<file path="config.mk">
export PLATFORM = ihp-sg13g2
export DESIGN_NAME = can_tx_framer
export DESIGN_NICKNAME = d
export VERILOG_FILES = /design/src/rtl/can_tx_framer.sv
export SDC_FILE = /design/constraint.sdc
export NUM_CORES = 1
export LEC_CHECK = 0
export CAP_MARGIN = 20
export CORE_MARGIN = 24
export CORE_UTILIZATION = 30
export CTS_CLUSTER_DIAMETER = 40
export DETAILED_ROUTE_END_ITERATION = 12
export DONT_BUFFER_PORTS = 1
export PLACE_DENSITY = 0.46
export SETUP_SLACK_MARGIN = 0.2
export SLEW_MARGIN = 20
export SYNTH_ARGS = -nofsm -noshare
export SYNTH_HDL_FRONTEND = slang
export SYNTH_SLANG_ARGS = --single-unit
</file>
<file path="constraint.sdc">
create_clock -name clk -period 2.3 [get_ports clk]
set_clock_uncertainty 0.05 [all_clocks]
set_input_delay 0.23 -clock clk [delete_from_list [all_inputs] [get_ports clk]]
set_output_delay 0.23 -clock clk [all_outputs]
set_load 0.01 [all_outputs]
</file>
<file path="src/rtl/can_tx_framer.sv">
// CAN 2.0A base-frame transmitter: serialises SOF..IFS one bit per bit_tick with
// bit stuffing and CRC-15, detects arbitration loss and captures the ACK slot.
module can_tx_framer #(
  parameter logic [14:0] POLY = 15'h4599
) (
  input  logic        clk,
  input  logic        rst,
  input  logic        bit_tick,
  input  logic        req,
  input  logic [10:0] id,
  input  logic        rtr,
  input  logic [3:0]  dlc,
  input  logic [63:0] data,
  input  logic        rx,
  output logic        tx,
  output logic        ready,
  output logic        done,
  output logic        acked,
  output logic        arb_lost
);

  typedef enum logic [3:0] {
    StIdle, StStart, StSof, StArb, StCtrl, StData, StCrc,
    StCrcDelim, StAck, StAckDelim, StEof, StIfs
  } state_e;

  state_e      state_q, state_d;
  logic [5:0]  cnt_q, cnt_d;
  logic [14:0] crc_q, crc_d;
  logic [2:0]  run_q, run_d;
  logic        stuff_q, stuff_d;
  logic        tx_q, tx_d;
  logic        ready_q, ready_d;
  logic        done_q, done_d;
  logic        acked_q, acked_d;
  logic        arb_q, arb_d;

  logic [10:0] id_q;
  logic        rtr_q;
  logic [3:0]  dlc_q;
  logic [63:0] data_q;
  logic [3:0]  nbytes_q;
  logic        load;

  state_e      adv_state, tgt_state;
  logic [5:0]  adv_cnt, tgt_cnt, data_last;
  logic        tgt_bit, nxt, ins_stuff, lose, in_stuff_region;
  logic [14:0] crc_step;

  assign data_last = 6'({nbytes_q, 3'b000} - 7'd1);

  // Field position following the current real bit.
  always_comb begin
    adv_state = state_q;
    adv_cnt   = cnt_q + 6'd1;
    case (state_q)
      StIdle:  begin adv_state = StIdle; adv_cnt = '0; end
      StStart: begin adv_state = StSof;  adv_cnt = '0; end
      StSof:   begin adv_state = StArb;  adv_cnt = '0; end
      StArb:   if (cnt_q == 6'd11) begin adv_state = StCtrl; adv_cnt = '0; end
      StCtrl: begin
        if (cnt_q == 6'd5) begin
          adv_cnt = '0;
          if (nbytes_q != 4'd0) adv_state = StData;
          else                  adv_state = StCrc;
        end
      end
      StData:     if (cnt_q == data_last) begin adv_state = StCrc; adv_cnt = '0; end
      StCrc:      if (cnt_q == 6'd14) begin adv_state = StCrcDelim; adv_cnt = '0; end
      StCrcDelim: begin adv_state = StAck;      adv_cnt = '0; end
      StAck:      begin adv_state = StAckDelim; adv_cnt = '0; end
      StAckDelim: begin adv_state = StEof;      adv_cnt = '0; end
      StEof:      if (cnt_q == 6'd6) begin adv_state = StIfs; adv_cnt = '0; end
      StIfs:      if (cnt_q == 6'd2) begin adv_state = StIdle; adv_cnt = '0; end
      default:    begin adv_state = StIdle; adv_cnt = '0; end
    endcase
  end

  // While a stuff bit is on the bus, state/cnt already point at the pending real bit.
  always_comb begin
    tgt_state = adv_state;
    tgt_cnt   = adv_cnt;
    if (stuff_q) begin
      tgt_state = state_q;
      tgt_cnt   = cnt_q;
    end
  end

  always_comb begin
    tgt_bit = 1'b1;
    case (tgt_state)
      StSof:   tgt_bit = 1'b0;
      StArb:   tgt_bit = (tgt_cnt < 6'd11) ? id_q[4'(10 - tgt_cnt)] : rtr_q;
      StCtrl:  tgt_bit = (tgt_cnt < 6'd2) ? 1'b0 : dlc_q[2'(5 - tgt_cnt)];
      StData:  tgt_bit = data_q[6'(63 - tgt_cnt)];
      StCrc:   tgt_bit = crc_q[4'(14 - tgt_cnt)];
      default: tgt_bit = 1'b1;
    endcase
  end

  assign nxt      = tgt_bit ^ crc_q[14];
  assign crc_step = {crc_q[13:0], 1'b0} ^ (nxt ? POLY : 15'd0);

  assign in_stuff_region = state_q inside {StSof, StArb, StCtrl, StData, StCrc};
  assign ins_stuff       = !stuff_q && in_stuff_region && (run_q == 3'd5);
  assign lose            = !stuff_q && (state_q == StArb) && tx_q && !rx;

  always_comb begin
    state_d = state_q;
    cnt_d   = cnt_q;
    crc_d   = crc_q;
    run_d   = run_q;
    stuff_d = stuff_q;
    tx_d    = tx_q;
    ready_d = ready_q;
    done_d  = 1'b0;
    acked_d = acked_q;
    arb_d   = 1'b0;
    load    = 1'b0;
    if (ready_q) begin
      if (req) begin
        load    = 1'b1;
        ready_d = 1'b0;
        acked_d = 1'b0;
        state_d = StStart;
        cnt_d   = '0;
        crc_d   = '0;
        stuff_d = 1'b0;
        tx_d    = 1'b1;
      end
    end else if (bit_tick) begin
      if (lose) begin
        state_d = StIdle;
        cnt_d   = '0;
        stuff_d = 1'b0;
        tx_d    = 1'b1;
        ready_d = 1'b1;
        arb_d   = 1'b1;
      end else begin
        if (!stuff_q && state_q == StAck) acked_d = ~rx;
        state_d = tgt_state;
        cnt_d   = tgt_cnt;
        if (ins_stuff) begin
          tx_d    = ~tx_q;
          stuff_d = 1'b1;
          run_d   = 3'd1;
        end else begin
          tx_d    = tgt_bit;
          stuff_d = 1'b0;
          if (tgt_bit != tx_q)    run_d = 3'd1;
          else if (run_q != 3'd7) run_d = run_q + 3'd1;
          if (tgt_state inside {StSof, StArb, StCtrl, StData}) crc_d = crc_step;
          if (tgt_state == StIdle) begin
            ready_d = 1'b1;
            done_d  = 1'b1;
          end
        end
      end
    end
  end

  always_ff @(posedge clk or posedge rst) begin
    if (rst) begin
      state_q <= StIdle;
      cnt_q   <= '0;
      crc_q   <= '0;
      run_q   <= '0;
      stuff_q <= 1'b0;
      tx_q    <= 1'b1;
      ready_q <= 1'b1;
      done_q  <= 1'b0;
      acked_q <= 1'b0;
      arb_q   <= 1'b0;
    end else begin
      state_q <= state_d;
      cnt_q   <= cnt_d;
      crc_q   <= crc_d;
      run_q   <= run_d;
      stuff_q <= stuff_d;
      tx_q    <= tx_d;
      ready_q <= ready_d;
      done_q  <= done_d;
      acked_q <= acked_d;
      arb_q   <= arb_d;
    end
  end

  always_ff @(posedge clk or posedge rst) begin
    if (rst) begin
      id_q     <= '0;
      rtr_q    <= 1'b0;
      dlc_q    <= '0;
      data_q   <= '0;
      nbytes_q <= '0;
    end else if (load) begin
      id_q   <= id;
      rtr_q  <= rtr;
      dlc_q  <= dlc;
      data_q <= data;
      if (rtr)         nbytes_q <= 4'd0;
      else if (dlc[3]) nbytes_q <= 4'd8;
      else             nbytes_q <= dlc;
    end
  end

  assign tx       = tx_q;
  assign ready    = ready_q;
  assign done     = done_q;
  assign acked    = acked_q;
  assign arb_lost = arb_q;

endmodule

</file>
<file path="ihp-sg13g2_excerpts/config.mk">
# Some lines of ihp-sg13g2/config.mk
# A value set with ?= is a default, which the design's own settings replace.
export DONT_USE_CELLS += \
sg13g2_lgcp_1 \
sg13g2_sighold \
sg13g2_slgcp_1 \
sg13g2_dfrbp_2
export CORE_MARGIN ?= 17.5
export PLACE_DENSITY ?= 0.65
export MIN_ROUTING_LAYER    ?= Metal2
export MAX_ROUTING_LAYER    ?= Metal5
</file>
<file path="ihp-sg13g2_excerpts/tech.lef">
# Some lines of ihp-sg13g2/lef/sg13g2_tech.lef
LAYER Metal1
  TYPE ROUTING ;
  DIRECTION HORIZONTAL ;
  PITCH 0.42 ;
  WIDTH 0.16 ;
END Metal1
LAYER Metal2
  TYPE ROUTING ;
  DIRECTION VERTICAL ;
  PITCH 0.48 ;
  WIDTH 0.20 ;
END Metal2
LAYER Metal3
  TYPE ROUTING ;
  DIRECTION HORIZONTAL ;
  PITCH 0.42 ;
  WIDTH 0.20 ;
END Metal3
LAYER Metal4
  TYPE ROUTING ;
  DIRECTION VERTICAL ;
  PITCH 0.48 ;
  WIDTH 0.20 ;
END Metal4
LAYER Metal5
  TYPE ROUTING ;
  DIRECTION HORIZONTAL ;
  PITCH 0.42 ;
  WIDTH 0.20 ;
END Metal5
# Some lines of ihp-sg13g2/lef/sg13g2_stdcell.lef
SITE CoreSite
  CLASS CORE ;
  SIZE 0.48 BY 3.78 ;
END CoreSite
</file>
<file path="ihp-sg13g2_excerpts/setRC.tcl">
# Some lines of ihp-sg13g2/setRC.tcl
# kohm/um and pF/um, for estimates until the routed wires are extracted.
set_layer_rc -layer Metal2 -resistance 2.53519E-03 -capacitance 1.69121E-04
set_layer_rc -layer Metal3 -resistance 1.54329E-03 -capacitance 1.82832E-04
set_layer_rc -layer Metal4 -resistance 6.31424E-04 -capacitance 1.66454E-04
set_layer_rc -layer Metal5 -resistance 6.84051E-04 -capacitance 8.57431E-05
set_wire_rc -signal -resistance 2.07259E-03 -capacitance 1.73072E-04
set_wire_rc -clock -resistance 2.48603E-03 -capacitance 1.44812E-04
</file>
<file path="ihp-sg13g2_excerpts/cells.lib">
/* Excerpt of the cell library that the flow read, with its values unchanged. Cells: for some kinds
   of gate, the type with the most instances after synthesis of run 1. It also covers part of the
   worst setup path after synthesis of run 1. Delay tables are given for some arcs of that path, cut
   to the rows and columns near its slews and loads. Where several tables fit an arc's edges, the
   slowest sets its delay; tables that set no delay on this path are left out. Further tables are
   examples, with their first few index points only. Other cells, attributes and tables are omitted.
   */
/* ihp-sg13g2/lib/sg13g2_stdcell_typ_1p20V_25C.lib */
library (sg13g2_stdcell_typ_1p20V_25C) {
  delay_model : table_lookup;
  capacitive_load_unit (1,pf);
  leakage_power_unit : "1pW";
  time_unit : "1ns";
  voltage_unit : "1V";
  input_threshold_pct_fall : 50;
  input_threshold_pct_rise : 50;
  nom_temperature : 25;
  nom_voltage : 1.2;
  output_threshold_pct_fall : 50;
  output_threshold_pct_rise : 50;
  slew_lower_threshold_pct_fall : 20;
  slew_lower_threshold_pct_rise : 20;
  slew_upper_threshold_pct_fall : 80;
  slew_upper_threshold_pct_rise : 80;
  operating_conditions (sg13g2_stdcell_typ_1p20V_25C) {
    process : 1;
    temperature : 25;
    voltage : 1.2;
  }
  power_lut_template (POWER_7x7ds1) {
    variable_1 : input_transition_time;
    variable_2 : total_output_net_capacitance;
  }
  lu_table_template (TIMING_DELAY_7x7ds1) {
    variable_1 : input_net_transition;
    variable_2 : total_output_net_capacitance;
  }
  power_lut_template (passive_POWER_7x1ds1) {
    variable_1 : input_transition_time;
  }
  cell (sg13g2_a21o_2) {
    area : 14.5152;
    pin (X) {
      direction : "output";
      function : "((A1*A2)+B1)";
      timing () {
        related_pin : "A1";
        timing_sense : positive_unate;
        timing_type : combinational;
        when : "!B1";
        cell_fall (TIMING_DELAY_7x7ds1) {
          index_1 ("0.0186, 0.0966, 0.174");
          index_2 ("0.001, 0.0468");
          values ( \
            "0.116168, 0.192407", \
            "0.146876, 0.22352", \
            "0.169711, 0.247857" \
          );
        }
      }
    }
    pin (A1) {
      direction : "input";
      capacitance : 0.00289873;
      rise_capacitance : 0.00286464;
      fall_capacitance : 0.00293283;
    }
    pin (A2) {
      direction : "input";
      capacitance : 0.00289238;
      rise_capacitance : 0.00291945;
      fall_capacitance : 0.00286531;
    }
    pin (B1) {
      direction : "input";
      capacitance : 0.00274853;
      rise_capacitance : 0.00279527;
      fall_capacitance : 0.00270179;
    }
  }
  cell (sg13g2_buf_1) {
    area : 7.2576;
    cell_leakage_power : 110.317;
    pin (X) {
      direction : "output";
      function : "A";
    }
    pin (A) {
      direction : "input";
      capacitance : 0.00226339;
      rise_capacitance : 0.00229273;
      fall_capacitance : 0.00223405;
    }
  }
  cell (sg13g2_buf_16) {
    area : 45.36;
    pin (X) {
      direction : "output";
      function : "A";
      timing () {
        related_pin : "A";
        timing_sense : positive_unate;
        timing_type : combinational;
        cell_fall (TIMING_DELAY_7x7ds1) {
          index_1 ("0.0186, 0.0966");
          index_2 ("0.001, 0.3744");
          values ( \
            "0.0631229, 0.12956", \
            "0.100157, 0.167888" \
          );
        }
      }
    }
    pin (A) {
      direction : "input";
      capacitance : 0.0170499;
      rise_capacitance : 0.0173358;
      fall_capacitance : 0.016764;
    }
  }
  cell (sg13g2_dfrbpq_1) {
    area : 48.9888;
    cell_leakage_power : 510.516;
    pin (Q) {
      direction : "output";
      function : "IQ";
      timing () {
        related_pin : "CLK";
        timing_sense : non_unate;
        timing_type : rising_edge;
        cell_fall (TIMING_DELAY_7x7ds1) {
          index_1 ("0.0186, 0.0966");
          index_2 ("0.001, 0.0234, 0.039");
          values ( \
            "0.154285, 0.209118, 0.243731", \
            "0.191894, 0.246853, 0.281603" \
          );
        }
      }
    }
    pin (CLK) {
      direction : "input";
      capacitance : 0.00276968;
      rise_capacitance : 0.00296935;
      fall_capacitance : 0.00253673;
      internal_power () {
        rise_power (passive_POWER_7x1ds1) {
          index_1 ("0.0186, 0.0966, 0.174");
          values ( \
            "0.0110468, 0.0106605, 0.0106869" \
          );
        }
      }
    }
    pin (D) {
      direction : "input";
      capacitance : 0.00141962;
      rise_capacitance : 0.00140953;
      fall_capacitance : 0.00142972;
    }
    pin (RESET_B) {
      direction : "input";
      capacitance : 0.00508666;
      rise_capacitance : 0.00509659;
      fall_capacitance : 0.00507838;
    }
    ff (IQ,IQN) {
      clear : "RESET_B'";
      clocked_on : "CLK";
      next_state : "D";
    }
  }
  cell (sg13g2_mux2_1) {
    area : 18.144;
    cell_leakage_power : 246.339;
    pin (X) {
      direction : "output";
      function : "(!S*A0)+(S*A1)";
      internal_power () {
        related_pin : "S";
        rise_power (POWER_7x7ds1) {
          index_1 ("0.0186, 0.0966");
          index_2 ("0.001, 0.0234, 0.039");
          values ( \
            "0.00907677, 0.00945737, 0.00948487", \
            "0.00898543, 0.00934673, 0.00940513" \
          );
        }
      }
    }
    pin (A0) {
      direction : "input";
      capacitance : 0.00278055;
      rise_capacitance : 0.00282301;
      fall_capacitance : 0.00273808;
    }
    pin (A1) {
      direction : "input";
      capacitance : 0.00288461;
      rise_capacitance : 0.0029269;
      fall_capacitance : 0.00284232;
    }
    pin (S) {
      direction : "input";
      capacitance : 0.00505031;
      rise_capacitance : 0.00509659;
      fall_capacitance : 0.00500403;
    }
  }
  cell (sg13g2_mux4_1) {
    area : 38.1024;
    pin (X) {
      direction : "output";
      function : "(A0*(!S0*!S1))+(A1*(S0*!S1))+(A2*(!S0*S1))+(A3*(S0*S1))";
      timing () {
        related_pin : "A1";
        timing_sense : positive_unate;
        timing_type : combinational;
        cell_rise (TIMING_DELAY_7x7ds1) {
          index_1 ("0.0186, 0.0966");
          index_2 ("0.001, 0.0234, 0.039");
          values ( \
            "0.133116, 0.212433, 0.257277", \
            "0.16857, 0.248164, 0.293081" \
          );
        }
      }
    }
    pin (A0) {
      direction : "input";
      capacitance : 0.0027824;
      rise_capacitance : 0.00282588;
      fall_capacitance : 0.00273892;
    }
    pin (A1) {
      direction : "input";
      capacitance : 0.00275974;
      rise_capacitance : 0.00280055;
      fall_capacitance : 0.00271894;
    }
    pin (A2) {
      direction : "input";
      capacitance : 0.00278105;
      rise_capacitance : 0.0028228;
      fall_capacitance : 0.0027393;
    }
    pin (A3) {
      direction : "input";
      capacitance : 0.00284281;
      rise_capacitance : 0.00288339;
      fall_capacitance : 0.00280222;
    }
    pin (S0) {
      direction : "input";
      capacitance : 0.00824878;
      rise_capacitance : 0.00983066;
      fall_capacitance : 0.0066669;
    }
    pin (S1) {
      direction : "input";
      capacitance : 0.00501805;
      rise_capacitance : 0.0050733;
      fall_capacitance : 0.0049628;
    }
  }
  cell (sg13g2_nand2_1) {
    area : 7.2576;
    cell_leakage_power : 81.2456;
    pin (Y) {
      direction : "output";
      function : "!(A*B)";
    }
    pin (A) {
      direction : "input";
      capacitance : 0.00288593;
      rise_capacitance : 0.00292764;
      fall_capacitance : 0.00284422;
    }
    pin (B) {
      direction : "input";
      capacitance : 0.00297812;
      rise_capacitance : 0.00309603;
      fall_capacitance : 0.0028602;
    }
  }
  cell (sg13g2_nand3_1) {
    area : 9.072;
    pin (Y) {
      direction : "output";
      function : "!(A*B*C)";
      timing () {
        related_pin : "B";
        timing_sense : negative_unate;
        timing_type : combinational;
        cell_fall (TIMING_DELAY_7x7ds1) {
          index_1 ("0.0186, 0.0966");
          index_2 ("0.001, 0.0234, 0.039");
          values ( \
            "0.0533148, 0.188643, 0.281644", \
            "0.0793009, 0.223065, 0.316535" \
          );
        }
      }
    }
    pin (A) {
      direction : "input";
      capacitance : 0.00287977;
      rise_capacitance : 0.00291574;
      fall_capacitance : 0.0028438;
    }
    pin (B) {
      direction : "input";
      capacitance : 0.00300949;
      rise_capacitance : 0.00311491;
      fall_capacitance : 0.00290407;
    }
    pin (C) {
      direction : "input";
      capacitance : 0.00297917;
      rise_capacitance : 0.00310025;
      fall_capacitance : 0.00285809;
    }
  }
  cell (sg13g2_o21ai_1) {
    area : 9.072;
    cell_leakage_power : 126.64;
    pin (Y) {
      direction : "output";
      function : "!((A1+A2)*B1)";
    }
    pin (A1) {
      direction : "input";
      capacitance : 0.00337155;
      rise_capacitance : 0.00346418;
      fall_capacitance : 0.00327892;
    }
    pin (A2) {
      direction : "input";
      capacitance : 0.0033406;
      rise_capacitance : 0.00352754;
      fall_capacitance : 0.00315366;
    }
    pin (B1) {
      direction : "input";
      capacitance : 0.00320963;
      rise_capacitance : 0.00329962;
      fall_capacitance : 0.00311964;
    }
  }
  cell (sg13g2_or4_1) {
    area : 14.5152;
    pin (X) {
      direction : "output";
      function : "(A+B+C+D)";
      timing () {
        related_pin : "B";
        timing_sense : positive_unate;
        timing_type : combinational;
        cell_fall (TIMING_DELAY_7x7ds1) {
          index_1 ("0.0186, 0.0966");
          index_2 ("0.001, 0.0234");
          values ( \
            "0.181325, 0.268258", \
            "0.207851, 0.294941" \
          );
        }
      }
    }
    pin (A) {
      direction : "input";
      capacitance : 0.00258785;
      rise_capacitance : 0.00260102;
      fall_capacitance : 0.00257468;
    }
    pin (B) {
      direction : "input";
      capacitance : 0.00249715;
      rise_capacitance : 0.00253225;
      fall_capacitance : 0.00246206;
    }
    pin (C) {
      direction : "input";
      capacitance : 0.00246439;
      rise_capacitance : 0.00251537;
      fall_capacitance : 0.00241342;
    }
    pin (D) {
      direction : "input";
      capacitance : 0.00238229;
      rise_capacitance : 0.00248657;
      fall_capacitance : 0.00227801;
    }
  }
  cell (sg13g2_xnor2_1) {
    area : 14.5152;
    pin (Y) {
      direction : "output";
      function : "!(A^B)";
      timing () {
        related_pin : "B";
        timing_sense : positive_unate;
        timing_type : combinational;
        when : "A";
        cell_fall (TIMING_DELAY_7x7ds1) {
          index_1 ("0.0186, 0.0966");
          index_2 ("0.001, 0.0234");
          values ( \
            "0.0719399, 0.16319", \
            "0.103958, 0.197621" \
          );
        }
      }
    }
    pin (A) {
      direction : "input";
      capacitance : 0.00562179;
      rise_capacitance : 0.00565498;
      fall_capacitance : 0.0055886;
    }
    pin (B) {
      direction : "input";
      capacitance : 0.00508831;
      rise_capacitance : 0.00510961;
      fall_capacitance : 0.00506701;
    }
  }
}
</file>
### Yosys cells after proc, flatten, opt, wreduce, memory -nomap -nowiden

Index checks and enable logic that the tools add are counted.

| cells by class | value |
|---|---|
| add/subtract/negate cells | 7 |
| bitwise logic cells | 6 |
| order comparisons | 6 |
| shift-type cells | 0 |
| mux-type cells | 76 |
| equal/unequal tests | 28 |
| div/mod/pow operators | 0 |
| reductions and logical operators | 20 |
| $mul | 0 |

Operators by type and width:

| operator | number |
|---|---|
| $mux 15 | 7 |
| $mux 6 | 11 |
| $mux 4 | 13 |
| $pmux 4 s11 | 1 |
| $pmux 6 s6 | 1 |
| $mux 1 | 34 |
| $eq 4x3->1 const B | 7 |
| $eq 4x2->1 const B | 4 |
| $eq 4x4->1 const B | 4 |
| $xor 15x15->15 | 1 |
| $eq 6x3->1 const B | 2 |
| $eq 6x4->1 const B | 2 |
| $lt 4x5->1 const B | 2 |
| $mux 3 | 3 |
| $bmux 1 s4 | 2 |
| $reduce_and 4->1 | 2 |
| $reduce_bool 4->1 | 2 |
| $sub 4x4->4 const A | 2 |
| $lt 6x7->1 const B | 1 |
| $add 6x1->6 const B | 1 |
| $bmux 1 s6 | 1 |
| $eq 6x2->1 const B | 1 |
| $eq 6x6->1 | 1 |
| $logic_and 1x1->1 | 6 |
| other kinds (24) | 32 |

| storage, ports and cells | value |
|---|---|
| bits in writable memories | 0 |
| bits of input ports | 85 |
| word-level logic and storage cells | 158 |
| memory bits (read-only) | 0 |
| bits in latches | 0 |
| output and inout bits | 5 |
| memories kept | 0 |
| register bits after elaboration | 118 |

### Longest topological paths before layout

Gate-level depths: netlist of run 1.

| depth | value |
|---|---|
| depth after elaboration | 18 |
| depth in mapped cells | 20 |
| mapped depth without buffers | 12 |

### Worst setup path before layout of run 1

OpenSTA, ideal clock, no wires.

| path | value |
|---|---|
| path type | register -> register |
| start point | register cnt_q[4] |
| end point | register run_q[2] |
| arrival time | 2.227 ns |
| required time | 2.112 ns |
| period minus slack after synthesis | 2.415 ns |
| setup time | 0.138 ns |
| slack | -0.115 ns |
| buffers on the path | 7 |
| stages on the path, launching flop included | 20 |
| path through | dfrbpq_1 -> buf_8 -> or4_1 -> o21ai_1 -> buf_4 -> or4_2 -> buf_8 -> nand3_1 -> buf_8 -> buf_16 -> a221oi_1 -> a21o_1 -> mux4_1 -> a221oi_1 -> or3_1 -> buf_4 -> a21o_2 -> buf_8 -> xnor2_1 -> a221oi_1 |

| on the way | value |
|---|---|
| cells in the longest elaborated chain, start to end | 12 |
| elaborated cells on any way between the ends | 50 |
| classes of those cells | add/sub (5); order compare (2); eq/ne (12); mux (29); reduce/logical (2) |

Ends and longest elaborated chain:

| what | RTL line | text |
|---|---|---|
| from (decl) | 28 | `logic [5:0] cnt_q, cnt_d;` |
| from (signal assigned) | 176 | `cnt_q <= cnt_d;` |
| branches (longest 8 deep; another with $add 6x1->6) | - |  |
| $pmux 1 s5 * | 91 | `case (tgt_state)` |
| $ne 1x1->1 * | 150 | `if (tgt_bit != tx_q) run_d = 3'd1;` |
| $reduce_bool 3->1 (no source line) / $mux 3 (equally long branches) | - |  |
| $reduce_and 4->1 (no source line) / $mux 3 (equally long branches) | - |  |
| to (signal assigned) | 178 | `run_q <= run_d;` |
| to (decl) | 30 | `logic [2:0] run_q, run_d;` |

Mark *: on every way between the ends. The select of a mux whose other input is x is not followed.
A chain may end at the register's enable or synchronous reset.

### Worst setup path after layout of run 1

| path | value |
|---|---|
| start point | register cnt_q[5] |
| end point | register run_q[2] |

Same word-level chain as after synthesis.

### Cells and area after synthesis of run 1, for the excerpt's cell types

Cells by type:

| library cell | number | total area (µm²) |
|---|---|---|
| dfrbpq_1 | 118 | 5,780.7 |
| mux2_1 | 102 | 1,850.7 |
| nand2_1 | 68 | 493.5 |
| o21ai_1 | 67 | 607.8 |
| nand3_1 | 47 | 426.4 |
| buf_1 | 45 | 326.6 |
| or4_1 | 7 | 101.6 |
| xnor2_1 | 5 | 72.6 |
| mux4_1 | 3 | 114.3 |
| a21o_2 | 2 | 29.0 |
| buf_16 | 1 | 45.4 |
| types not in the excerpt (30) | 379 | 3,992.6 |
| total | 844 | 13,841.2 |

### Worst setup path after synthesis of run 1, arc by arc

OpenSTA, ideal clock, no wires.

| launch | value |
|---|---|
| path type | register -> register |
| clock arrival at the launching flip-flop | 0.0000 ns |

Arcs:

| library cell | timing arc | transitions | input slew (ns) | fanout | load (pF) | cell delay (ns) |
|---|---|---|---|---|---|---|
| dfrbpq_1 | CLK->Q | rise->fall | 0.0000 | 2 | 0.0142 | 0.1775 |
| buf_8 | A->X | fall->fall | 0.0522 | 10 | 0.0342 | 0.0908 |
| or4_1 | B->X | fall->fall | 0.0294 | 2 | 0.0058 | 0.2034 |
| o21ai_1 | A1->Y | fall->rise | 0.0509 | 1 | 0.0039 | 0.0989 |
| buf_4 | A->X | rise->rise | 0.0821 | 7 | 0.0200 | 0.1206 |
| or4_2 | C->X | rise->rise | 0.0396 | 1 | 0.0087 | 0.0966 |
| buf_8 | A->X | rise->rise | 0.0366 | 4 | 0.0121 | 0.0690 |
| nand3_1 | B->Y | rise->fall | 0.0206 | 1 | 0.0084 | 0.0989 |
| buf_8 | A->X | fall->fall | 0.0970 | 7 | 0.0401 | 0.1144 |
| buf_16 | A->X | fall->fall | 0.0329 | 10 | 0.0317 | 0.0754 |
| a221oi_1 | C1->Y | fall->rise | 0.0224 | 1 | 0.0027 | 0.0749 |
| a21o_1 | B1->X | rise->rise | 0.1072 | 1 | 0.0028 | 0.0953 |
| mux4_1 | A1->X | rise->rise | 0.0282 | 1 | 0.0030 | 0.1447 |
| a221oi_1 | A2->Y | rise->fall | 0.0357 | 2 | 0.0084 | 0.0959 |
| or3_1 | A->X | fall->fall | 0.1093 | 1 | 0.0036 | 0.1716 |
| buf_4 | A->X | fall->fall | 0.0363 | 6 | 0.0172 | 0.0822 |
| a21o_2 | A1->X | fall->fall | 0.0287 | 1 | 0.0084 | 0.1325 |
| buf_8 | A->X | fall->fall | 0.0389 | 6 | 0.0244 | 0.0810 |
| xnor2_1 | B->Y | fall->fall | 0.0254 | 1 | 0.0030 | 0.0829 |
| a221oi_1 | A1->Y | fall->rise | 0.0458 | 1 | 0.0014 | 0.1204 |

| end of the path | value |
|---|---|
| arrival time | 2.2267 ns |
| required time | 2.1117 ns |
| slack | -0.1150 ns |

==> impl_metrics.yaml, run 1 <==
drt:
  metal4_length_um: 883
  drc: 0
  final_antenna_net_count: 0
  detail_route.wirelength.metal2_um: 18600
  routed_wirelength_um: 36500
  initialDrtViolationCount: 428
  drt_first_pass_iters: 4
  via_count: 7419
  metal3RoutedLength_um: 17100
  detail_route.wl_per_cell_um: 30.7
  via_per_inst: 6.24
sta:
  fin_worst_hold_slack_ns: 0.100
  final_critical_path_setup_slack_ns: -0.213
  timing_hold_violations_final: 0
  rsz_0062_raised_after_global_routing: "yes"
  fanout_violations: 1
  report.final.slew_viol_count: 0
  finalCritPeriodShare: 1.09
  maxClockFrequency_ghz: 0.398
  period_minus_slack_ns: 2.51
  setup_total_negative_slack_ns: -2.18
  timing.final.setup_violations: 11
  worst_slew_pin_slew_ns: 0.357
  slew_headroom: 0.858
final_layout:
  post_route_cells_drive_above_1_share: 0.144
  fillers: 2845
  finish.instance_area_um2: 18600
  final_core_utilization: 0.410
  area_of_the_multi_input_gates_um2: 7010
  register_area_um2: 5790
  antenna_cells_inserted: 0
  finalNetCount: 1266
  syn2layout_area_growth_pct: 34.5
  fin_cells: 1189
setup_path:
  crit_type: "reg2reg"
  critPathMostFrequentCell: "sg13g2_buf_8"
  r2r.worst_path.cells: 17
  cp.buffers_inverters: 6
  critical_path_cell_with_the_highest_stage_delay: "sg13g2_and4_2"
  cp-end-kind: "flip-flop"
  critPathMaxStageDelay_ns: 0.24
  critPathTopFamily: "simple AND/OR/NAND/NOR gates"
  path_max_fanout: 5
  r2r_slack_ns: -0.21
  critical_path.cell_chain: "buf_8 -> nor4_2 -> and4_2 -> buf_1 -> nor4_1 -> nor3_2 -> buf_8 -> buf_2 -> buf_2 -> mux4_1 -> a22oi_1 -> a21oi_2 -> or3_1 -> a21o_2 -> buf_8 -> xnor2_1 -> a221oi_1"
  crit-reg2reg-launch: "cnt_q[5]$_DFFE_PP0P_"
  cp.required_ns: 2.49
  arrival_ns: 2.70
  reg2reg_to: "run_q[2]$_DFFE_PP0P_"
  origin_of_the_worst_setup_path: "cnt_q[5]$_DFFE_PP0P_"
  startpoint_type: "flip-flop"
worst_hold_path:
  min_from: "bit_tick"
  min_delay_worst_endpoint: "state_q[3]$_DFFE_PP0P_"
  min_path_type: "in2reg"
  min_delay_path_depth: 3
placed_design:
  dp_hpwl_um: 28800
  dp_slack_ns: -0.351
  placement.cell_area_um2: 15100
  numPlacedInstances: 1013
  globalplace.congestion: 0.506
  place.port_buffers: 0
clocking:
  clk_pin_slew_worst_paths_ns: 0.02
  clk_latency_ns: 0.38
  cts-htree-levels: 5
  cts_max_path_buffers: 3
  cts_sinks: 118
  tritoncts.num_buffers: 49
  tritoncts: "built"
  cts-root-buf: "sg13g2_buf_8"
floorplanning:
  tap-cell-count: 0
  die_height_um: 263
  die_w_um: 263
  initial_core_util: 0.305
  die_area_um2: 69100
  core.rowCount: 56
  floorplan.core_area_um2: 45400
  i_o_pin_cnt: 90
pwr:
  irDropWorstVdd_mv: 18.6
  totalPowerFinal_mw: 11.1
  leakagePower_nw: 1800
  powerDensity_nw_per_um2: 598
global_routing:
  global_route_wire_length_before_repair_um: 55200
  gr-total-overflow: 0
  grt_pass1_vias: 7817
  pin_count_of_the_biggest_net_entering_global_routing: 17
  grt_util_all_layers: 0.0703
  grt_antenna_before_repair: 0
yosys:
  synth-seq-cells: 118
  synthFlopType: "sg13g2_dfrbpq_1"
  synth_largest_area_cell: "sg13g2_dfrbpq_1"
  synth_sequential_area_ratio: 0.418
  syn-instance-count: 844
  synth_nets: 929
  ys_top_cells_by_count: "sg13g2_dfrbpq_1, sg13g2_mux2_1, sg13g2_nand2_1, sg13g2_o21ai_1, sg13g2_nand3_1"
  synth_largest_type_area_fraction: 0.418
  yosys_warnings: 1
  synth_top_cells_by_area: "sg13g2_dfrbpq_1, sg13g2_mux2_1, sg13g2_o21ai_1"
  average_instance_area_after_synthesis_um2: 16.4
  syn_area_um2: 13800
  post-synth-top-count-cell: "sg13g2_dfrbpq_1"
  post_synth_num_cell_types: 41
job:
  cap_viol_max_count: 0
status:
  status: "complete, but fails checks"
  failed_checks: "max-fanout violations, negative setup slack"
-- flip-flops by register name (all words and copies together) (netlist names), 3 cells and up --
name / count
nbytes_q: 4
crc_q: 15
dlc_q: 4
state_q: 4
data_q: 64
cnt_q: 6
id_q: 11
run_q: 3
-- cell type report --
class,instances,area share
clock inverter,10,0.00292
sequential,118,0.311
clock buffer,49,0.0808
timing repair buffer,371,0.218
inverter,35,0.0104
multi-input combinational,606,0.377
-- layer usage --
metal / track usage / up-vias / share of wire
Metal1: - / 3817 / -
Metal2: 0.166 / 3454 / 0.51
Metal3: 0.120 / 148 / 0.47
Metal4: 0 / 0 / 0.024
Metal5: 0 / - / 0
-- power breakdown --
part / internal, mW / total, mW / switching, mW
clock: 2.07 / 2.93 / 0.857
combinational: 1.99 / 3.69 / 1.70
sequential: 4.03 / 4.52 / 0.485
-- worst reg2reg max path: cells and delay by family (launching register included) --
kind | cells | stage delay, ns
xor gates and xnor gates | 1 | 0.09
and+or+nand+nor | 5 | 0.72
muxes | 1 | 0.23
buffers and inverters | 6 | 0.57
DFF | 1 | 0.20
AOI/OAI and AO/OA | 4 | 0.52
-- placed cells by master (no fill, tap or decap), drive strengths merged, types with 9 or more instances in the layout --
| cell | synthesis | final |
|---|---|---|
| nand3b | 9 | 9 |
| dlygate4sd3 | 0 | 86 |
| a21o | 16 | 16 |
| buf | 85 | 334 |
| nand2 | 69 | 69 |
| nor2 | 40 | 40 |
| and2 | 19 | 19 |
| nor3 | 26 | 26 |
| and3 | 12 | 12 |
| nand3 | 47 | 47 |
| a21oi | 33 | 33 |
| o21ai | 67 | 67 |
| nor2b | 17 | 17 |
| a221oi | 24 | 24 |
| a22oi | 24 | 24 |
| inv | 35 | 45 |
| nand4 | 25 | 25 |
| mux2 | 102 | 102 |
| nor4 | 19 | 19 |
| nand2b | 18 | 18 |
| dfrbpq | 118 | 118 |
-- what timing repair did --
item                                    in CTS  in global routing
endpoints found under the hold margin       87                  6
hold buffers                                83                  3
pin swaps                                   23                 26
endpoints found under the setup margin      19                 20
setup buffers                               14                 17
resized for setup                           23                 40
gates cloned                                 0                  0
-- cell families after synthesis --
family / share of synthesized area
buffers and inverters: 0.0825
XOR/XNOR: 0.00944
AND/OR/NAND/NOR: 0.223
flip-flops: 0.418
multiplexers: 0.142
AO/OA/AOI/OAI: 0.126
-- worst max-delay path by stage --
stage                     cells after the start               endpoint
after detailed placement                     16   run_q[2]$_DFFE_PP0P_
after CTS                                    16  crc_q[14]$_DFFE_PP0P_
after floorplan                              19   run_q[2]$_DFFE_PP0P_
after global routing                         18   crc_q[8]$_DFFE_PP0P_
after global placement                       17   crc_q[8]$_DFFE_PP0P_
final                                        17   run_q[2]$_DFFE_PP0P_
(Power assumes the default switching activity.)
==> inputs of run 2 (changes only) <==
--- a/config.mk
+++ b/config.mk
@@ -5,6 +5,7 @@
 export SDC_FILE = /design/constraint.sdc
 export NUM_CORES = 1
 export LEC_CHECK = 0
+export ABC_AREA = 1
 export CAP_MARGIN = 20
 export CORE_MARGIN = 24
 export CORE_UTILIZATION = 30
==> run 2 against run 1 <==
Via count fell by 20%. Area after synthesis fell by 13%. The flow still finishes with violations (max-fanout violations, negative setup slack). Highest routed layer unchanged. Setup slack improved by 0.16 ns. Critical endpoint is now crc_q[3]$_DFFE_PP0P_. Worst hold slack improved by 0.041 ns.
==> impl_metrics.yaml, run 2 <==
global_routing:
  grt_pass1_vias: 6403
  global_route_wire_length_before_repair_um: 44400
  grt_util_all_layers: 0.0627
  gr-total-overflow: 0
  grt_antenna_before_repair: 0
  pin_count_of_the_biggest_net_entering_global_routing: 17
yosys:
  synthFlopType: "sg13g2_dfrbpq_1"
  synth-seq-cells: 118
  syn_area_um2: 12000
  average_instance_area_after_synthesis_um2: 15.9
  yosys_warnings: 1
  synth_largest_area_cell: "sg13g2_dfrbpq_1"
  ys_top_cells_by_count: "sg13g2_nand2_1, sg13g2_dfrbpq_1, sg13g2_nand3_1, sg13g2_mux2_1, sg13g2_o21ai_1"
  synth_top_cells_by_area: "sg13g2_dfrbpq_1, sg13g2_mux2_1, sg13g2_nand2_1"
  post-synth-top-count-cell: "sg13g2_nand2_1"
  synth_sequential_area_ratio: 0.481
  post_synth_num_cell_types: 34
  synth_largest_type_area_fraction: 0.481
  synth_nets: 839
  syn-instance-count: 754
clocking:
  tritoncts.num_buffers: 49
  clk_pin_slew_worst_paths_ns: 0.03
  clk_latency_ns: 0.37
  tritoncts: "built"
  cts-root-buf: "sg13g2_buf_8"
  cts_sinks: 118
  cts_max_path_buffers: 3
  cts-htree-levels: 5
status:
  failed_checks: "max-fanout violations, negative setup slack"
  status: "complete, but fails checks"
pwr:
  leakagePower_nw: 1580
  powerDensity_nw_per_um2: 691
  irDropWorstVdd_mv: 24.5
sta:
  rsz_0062_raised_after_global_routing: "yes"
  slew_headroom: 0.723
  fin_worst_hold_slack_ns: 0.141
  timing_hold_violations_final: 0
  final_critical_path_setup_slack_ns: -0.0511
  setup_total_negative_slack_ns: -0.176
  fanout_violations: 1
  finalCritPeriodShare: 1.02
  timing.final.setup_violations: 8
  period_minus_slack_ns: 2.35
  report.final.slew_viol_count: 0
  worst_slew_pin_slew_ns: 0.695
  maxClockFrequency_ghz: 0.425
floorplanning:
  tap-cell-count: 0
  i_o_pin_cnt: 90
  die_w_um: 248
  core.rowCount: 52
  die_height_um: 248
  floorplan.core_area_um2: 39300
  die_area_um2: 61600
  initial_core_util: 0.306
setup_path:
  startpoint_type: "flip-flop"
  crit_type: "reg2reg"
  arrival_ns: 2.55
  path_max_fanout: 6
  cp.required_ns: 2.49
  cp-end-kind: "flip-flop"
drt:
  via_count: 5918
  detail_route.wl_per_cell_um: 28.4
  via_per_inst: 5.87
  routed_wirelength_um: 28700
  final_antenna_net_count: 0
  drc: 0
  initialDrtViolationCount: 250
  drt_first_pass_iters: 5
final_layout:
  mostFrequentLayoutCells: "sg13g2_nand2_1, sg13g2_dfrbpq_1, sg13g2_buf_1"
  post_route_cells_drive_above_1_share: 0.178
  regMostFlops: "data_q"
  top_regs: "data_q x64, crc_q x15, id_q x11"
  finalNetCount: 1085
  syn2layout_area_growth_pct: 33.7
  antenna_cells_inserted: 0
  fin_cells: 1008
  mostFrequentLayoutCell: "sg13g2_nand2_1"
  largest_register_ffs: 64
placed_design:
  globalplace.congestion: 0.509
  place.port_buffers: 0
  dp_hpwl_um: 22300
  numPlacedInstances: 851
job:
  cap_viol_max_count: 0
worst_hold_path:
  min_path_type: "in2async"
-- run 2: changes by cell type after synthesis, sizes merged, moves of 22 or more --
| cell | delta |
|---|---|
| nand2 | +91 |
| a221oi | -22 |
| inv | +30 |
| mux2 | -35 |
| nand3 | +32 |
| buf | -52 |
-- run 2: logic make-up (layout without fill, tap and decap cells) --
family / count (synthesis) / after routing / share of synthesized area
compound gates: 94 / 94 / 0.0744
xor+xnor: 10 / 10 / 0.0121
mux: 67 / 67 / 0.101
simple gates: 367 / 367 / 0.267
buf+inv: 98 / 352 / 0.0643
flops: 118 / 118 / 0.481
-- run 2: worst max-delay path: stages (launching register included) --
cell	delay [ns]
sg13g2_dfrbpq_2	0.21
sg13g2_inv_2	0.04
sg13g2_nor2_2	0.09
sg13g2_nand3_1	0.13
sg13g2_nand2_2	0.06
sg13g2_nand2_2	0.07
sg13g2_buf_1	0.08
sg13g2_nor3_1	0.15
sg13g2_nor2b_2	0.10
sg13g2_nor2_2	0.13
sg13g2_buf_1	0.09
sg13g2_nand3_1	0.08
sg13g2_a21oi_1	0.15
sg13g2_a21oi_1	0.10
sg13g2_nor2b_2	0.10
sg13g2_nor2_2	0.06
sg13g2_nand2_2	0.07
sg13g2_or2_1	0.14
sg13g2_buf_8	0.09
sg13g2_nand3_1	0.04
sg13g2_nand3_1	0.11
sg13g2_nand2_1	0.05
-- run 2: per-stage QoR --
stage / total power [mW] / util / instance area [µm²] / setup slack [ns]
2_1_floorplan: 6.77 / - / 12000 / 0.163
3_3_place_gp: 7.85 / 0.327 / 12900 / -0.0419
3_5_place_dp: 7.87 / 0.327 / 12900 / -0.127
4_1_cts: 11.1 / 0.406 / 16000 / -0.0447
5_1_grt: 11.7 / 0.409 / 16100 / -0.266
6_report: 11.1 / 0.409 / 16100 / -0.0511
-- run 2: per-layer routing --
layer	wire length, µm	global-route usage	vias up
Metal5	0	0	-
Metal1	-	-	3097
Metal4	595	0.000914	0
Metal2	14900	0.148	2737
Metal3	13200	0.106	84
-- run 2: final cells by class --
class / instances / area, µm²
Clock buffer: 49 / 1500
Clock inverter: 10 / 54.4
Fill cell: 2426 / 23300
Inverter: 65 / 394
Multi-Input combinational cell: 538 / 5510
Sequential cell: 118 / 5800
Timing Repair Buffer: 228 / 2820
-- run 2: final timing paths --
kind                       depth (start not counted)  slack (ns)                  start                      to
min in group clk                                   2        0.24  crc_q[12]$_DFFE_PP0P_   crc_q[12]$_DFFE_PP0P_
setup reg to reg                                  21       -0.05   cnt_q[1]$_DFFE_PP0P_    crc_q[3]$_DFFE_PP0P_
hold reg to reg                                    2        0.24  crc_q[12]$_DFFE_PP0P_   crc_q[12]$_DFFE_PP0P_
max in group asynchronous                          4        1.46                    rst     id_q[8]$_DFFE_PP0P_
setup / recovery                                  21       -0.05   cnt_q[1]$_DFFE_PP0P_    crc_q[3]$_DFFE_PP0P_
hold / removal                                     2        0.14                    rst  data_q[47]$_DFFE_PP0P_
-- run 2: power by group --
part	switching, mW	total [mW]	internal (mW)
Clock	0.838	2.91	2.07
Combinational	1.83	3.73	1.91
Sequential	0.413	4.46	4.05
Total	3.08	11.1	8.03
-- run 2: timing repair --
item	4_1_cts	5_1_grt
endpoints found under the setup margin	13	19
hold endpoints to repair	88	0
gates resized for setup	22	12
setup buffers	9	4
hold buffers	85	0
pin swaps	14	9
==> inputs of run 3 (changes only) <==
--- a/config.mk
+++ b/config.mk
@@ -7,12 +7,14 @@
 export LEC_CHECK = 0
 export ABC_AREA = 1
 export CAP_MARGIN = 20
+export CELL_PAD_IN_SITES_DETAIL_PLACEMENT = 1
+export CELL_PAD_IN_SITES_GLOBAL_PLACEMENT = 1
 export CORE_MARGIN = 24
 export CORE_UTILIZATION = 30
 export CTS_CLUSTER_DIAMETER = 40
 export DETAILED_ROUTE_END_ITERATION = 12
 export DONT_BUFFER_PORTS = 1
-export PLACE_DENSITY = 0.46
+export PLACE_DENSITY = 0.55
 export SETUP_SLACK_MARGIN = 0.2
 export SLEW_MARGIN = 20
 export SYNTH_ARGS = -nofsm -noshare
==> run 3 against run 2 <==
Combinational power increased by 11%. Sequential share of layout area decreased by 1.1 points. Wire length is 11% higher. Worst hold slack worse by 0.095 ns. Highest routed layer unchanged. Setup slack worse by 0.079 ns. Sequential cell count did not move. The flow still finishes with violations (max-fanout violations, negative setup slack). Utilization grew 1.3 points. Critical path type unchanged. Global-route usage grew 0.67 points. Clock-buffer cell count unchanged. Cell count grew 5.4%. Largest power group unchanged. Critical path depth rose by 3. Register-to-register slack lost 0.08 ns.
==> impl_metrics.yaml, run 3 (synthesis results as in run 2) <==
status:
  status: "complete, but fails checks"
  failed_checks: "max-fanout violations, negative setup slack"
sta:
  fanout_violations: 1
  timing_hold_violations_final: 0
  fin_worst_hold_slack_ns: 0.0456
  period_minus_slack_ns: 2.43
  final_critical_path_setup_slack_ns: -0.130
  report.final.slew_viol_count: 0
  timing.final.setup_violations: 12
  worst_slew_pin_slew_ns: 0.435
  maxClockFrequency_ghz: 0.412
  rsz_0062_raised_after_global_routing: "yes"
  slew_headroom: 0.827
  finalCritPeriodShare: 1.06
placed_design:
  dp_hpwl_um: 24000
  placement.cell_area_um2: 12800
  numPlacedInstances: 863
  globalplace.congestion: 0.521
  dp_slack_ns: -0.308
  place.port_buffers: 0
pwr:
  powerDensity_nw_per_um2: 695
  leakagePower_nw: 1460
  irDropWorstVdd_mv: 12.0
setup_path:
  arrival_ns: 2.60
  critPathMostFrequentCell: "sg13g2_buf_1"
  cp.required_ns: 2.47
  startpoint_type: "flip-flop"
  critical_path_cell_with_the_highest_stage_delay: "sg13g2_dfrbpq_2"
  cp-end-kind: "flip-flop"
  crit_type: "reg2reg"
  critPathMaxStageDelay_ns: 0.22
  critical_path.cell_chain: "nand2_2 -> buf_2 -> nor2_2 -> nand3_1 -> buf_1 -> buf_2 -> o21ai_1 -> nand2_1 -> nor4_2 -> o21ai_1 -> o21ai_1 -> buf_1 -> buf_1 -> buf_1 -> buf_1 -> buf_1 -> buf_1 -> buf_1 -> buf_1 -> buf_1 -> buf_1 -> buf_1 -> and4_1 -> a221oi_1"
  path_max_fanout: 4
drt:
  detail_route.wl_per_cell_um: 30.1
  drc: 0
  via_per_inst: 5.78
  final_antenna_net_count: 0
  drt_first_pass_iters: 4
  via_count: 6138
  initialDrtViolationCount: 291
  routed_wirelength_um: 31900
clocking:
  cts_sinks: 118
  cts-htree-levels: 5
  clk_latency_ns: 0.38
  cts_max_path_buffers: 3
  cts-root-buf: "sg13g2_buf_8"
  tritoncts.num_buffers: 49
  tritoncts: "built"
  clk_pin_slew_worst_paths_ns: 0.03
floorplanning:
  tap-cell-count: 0
  die_w_um: 248
  core.rowCount: 52
  i_o_pin_cnt: 90
  die_area_um2: 61600
  floorplan.core_area_um2: 39300
  die_height_um: 248
  initial_core_util: 0.306
global_routing:
  global_route_wire_length_before_repair_um: 48700
  grt_util_all_layers: 0.0694
  gr-total-overflow: 0
  pin_count_of_the_biggest_net_entering_global_routing: 17
  grt_antenna_before_repair: 0
  grt_pass1_vias: 6671
final_layout:
  antenna_cells_inserted: 0
  syn2layout_area_growth_pct: 38.1
  post_route_cells_drive_above_1_share: 0.200
  top_regs: "data_q x64, crc_q x15, id_q x11"
  mostFrequentLayoutCells: "sg13g2_buf_1, sg13g2_nand2_1, sg13g2_dfrbpq_1"
  mostFrequentLayoutCell: "sg13g2_buf_1"
  largest_register_ffs: 64
  fin_cells: 1062
  finalNetCount: 1139
  final_core_utilization: 0.422
  finish.instance_area_um2: 16600
  regMostFlops: "data_q"
job:
  cap_viol_max_count: 0
worst_hold_path:
  min_path_type: "in2reg"
==> run 3: cell types whose count changed in the layout (fill, tap and decap cells not counted), sizes merged <==
| cell | delta |
|---|---|
| dlygate4sd3 | +1 |
| buf | +53 |
==> run 3: per-layer routing <==
layer | GRT usage | up-vias | wire [µm]
Metal4 | 0.000562 | 0 | 540
Metal5 | 0 | - | 0
Metal1 | - | 3210 | -
Metal2 | 0.179 | 2841 | 18000
Metal3 | 0.106 | 87 | 13400
==> run 3: repair_timing <==
action,CTS,global route
hold endpoints to repair,87,1
setup endpoints to repair,19,21
pin swaps,20,20
hold buffers,85,1
setup buffers,29,25
gates resized for setup,47,31
==> run 3: cell type report <==
type,count,area (µm²)
Multi-Input combinational cell,538,5620
Fill cell,2693,22700
Clock buffer,49,1500
Timing Repair Buffer,282,3230
Clock inverter,10,54.4
Inverter,65,403
Sequential cell,118,5800
==> run 3: worst paths after layout <==
check / start / endpoint / slack (ns) / cells after the start
setup / recovery: cnt_q[0]$_DFFE_PP0P_ / ready$_DFF_PP1_ / -0.13 / 24
hold / removal: bit_tick / state_q[3]$_DFFE_PP0P_ / 0.05 / 2
setup reg to reg: cnt_q[0]$_DFFE_PP0P_ / ready$_DFF_PP1_ / -0.13 / 24
hold reg to reg: crc_q[1]$_DFFE_PP0P_ / crc_q[1]$_DFFE_PP0P_ / 0.24 / 2
max in group asynchronous: rst / data_q[36]$_DFFE_PP0P_ / 1.47 / 4
min in group asynchronous: rst / data_q[22]$_DFFE_PP0P_ / 0.18 / 2
==> run 3: critical path, delay by kind of cell, from the launching register on <==
kind	cells	cell delay, ns
AOI/OAI and AO/OA	4	0.38
buffers and inverters	14	1.04
DFF	1	0.22
and+or+nand+nor	6	0.58
==> run 3: per-stage QoR <==
| stage | total power [mW] | TNS, ns |
|---|---|---|
| floorplan | 6.77 | 0 |
| global placement | 7.74 | -1.70 |
| detailed placement | 7.84 | -2.78 |
| CTS | 11.2 | -0.419 |
| global route | 12.2 | -5.27 |
| finish | 11.5 | -0.749 |
==> run 3: report_power, final <==
group / total, mW / switching [mW] / internal [mW]
Clock: 2.91 / 0.841 / 2.07
Sequential: 4.47 / 0.425 / 4.05
Combinational: 4.15 / 2.04 / 2.11
Total: 11.5 / 3.31 / 8.23
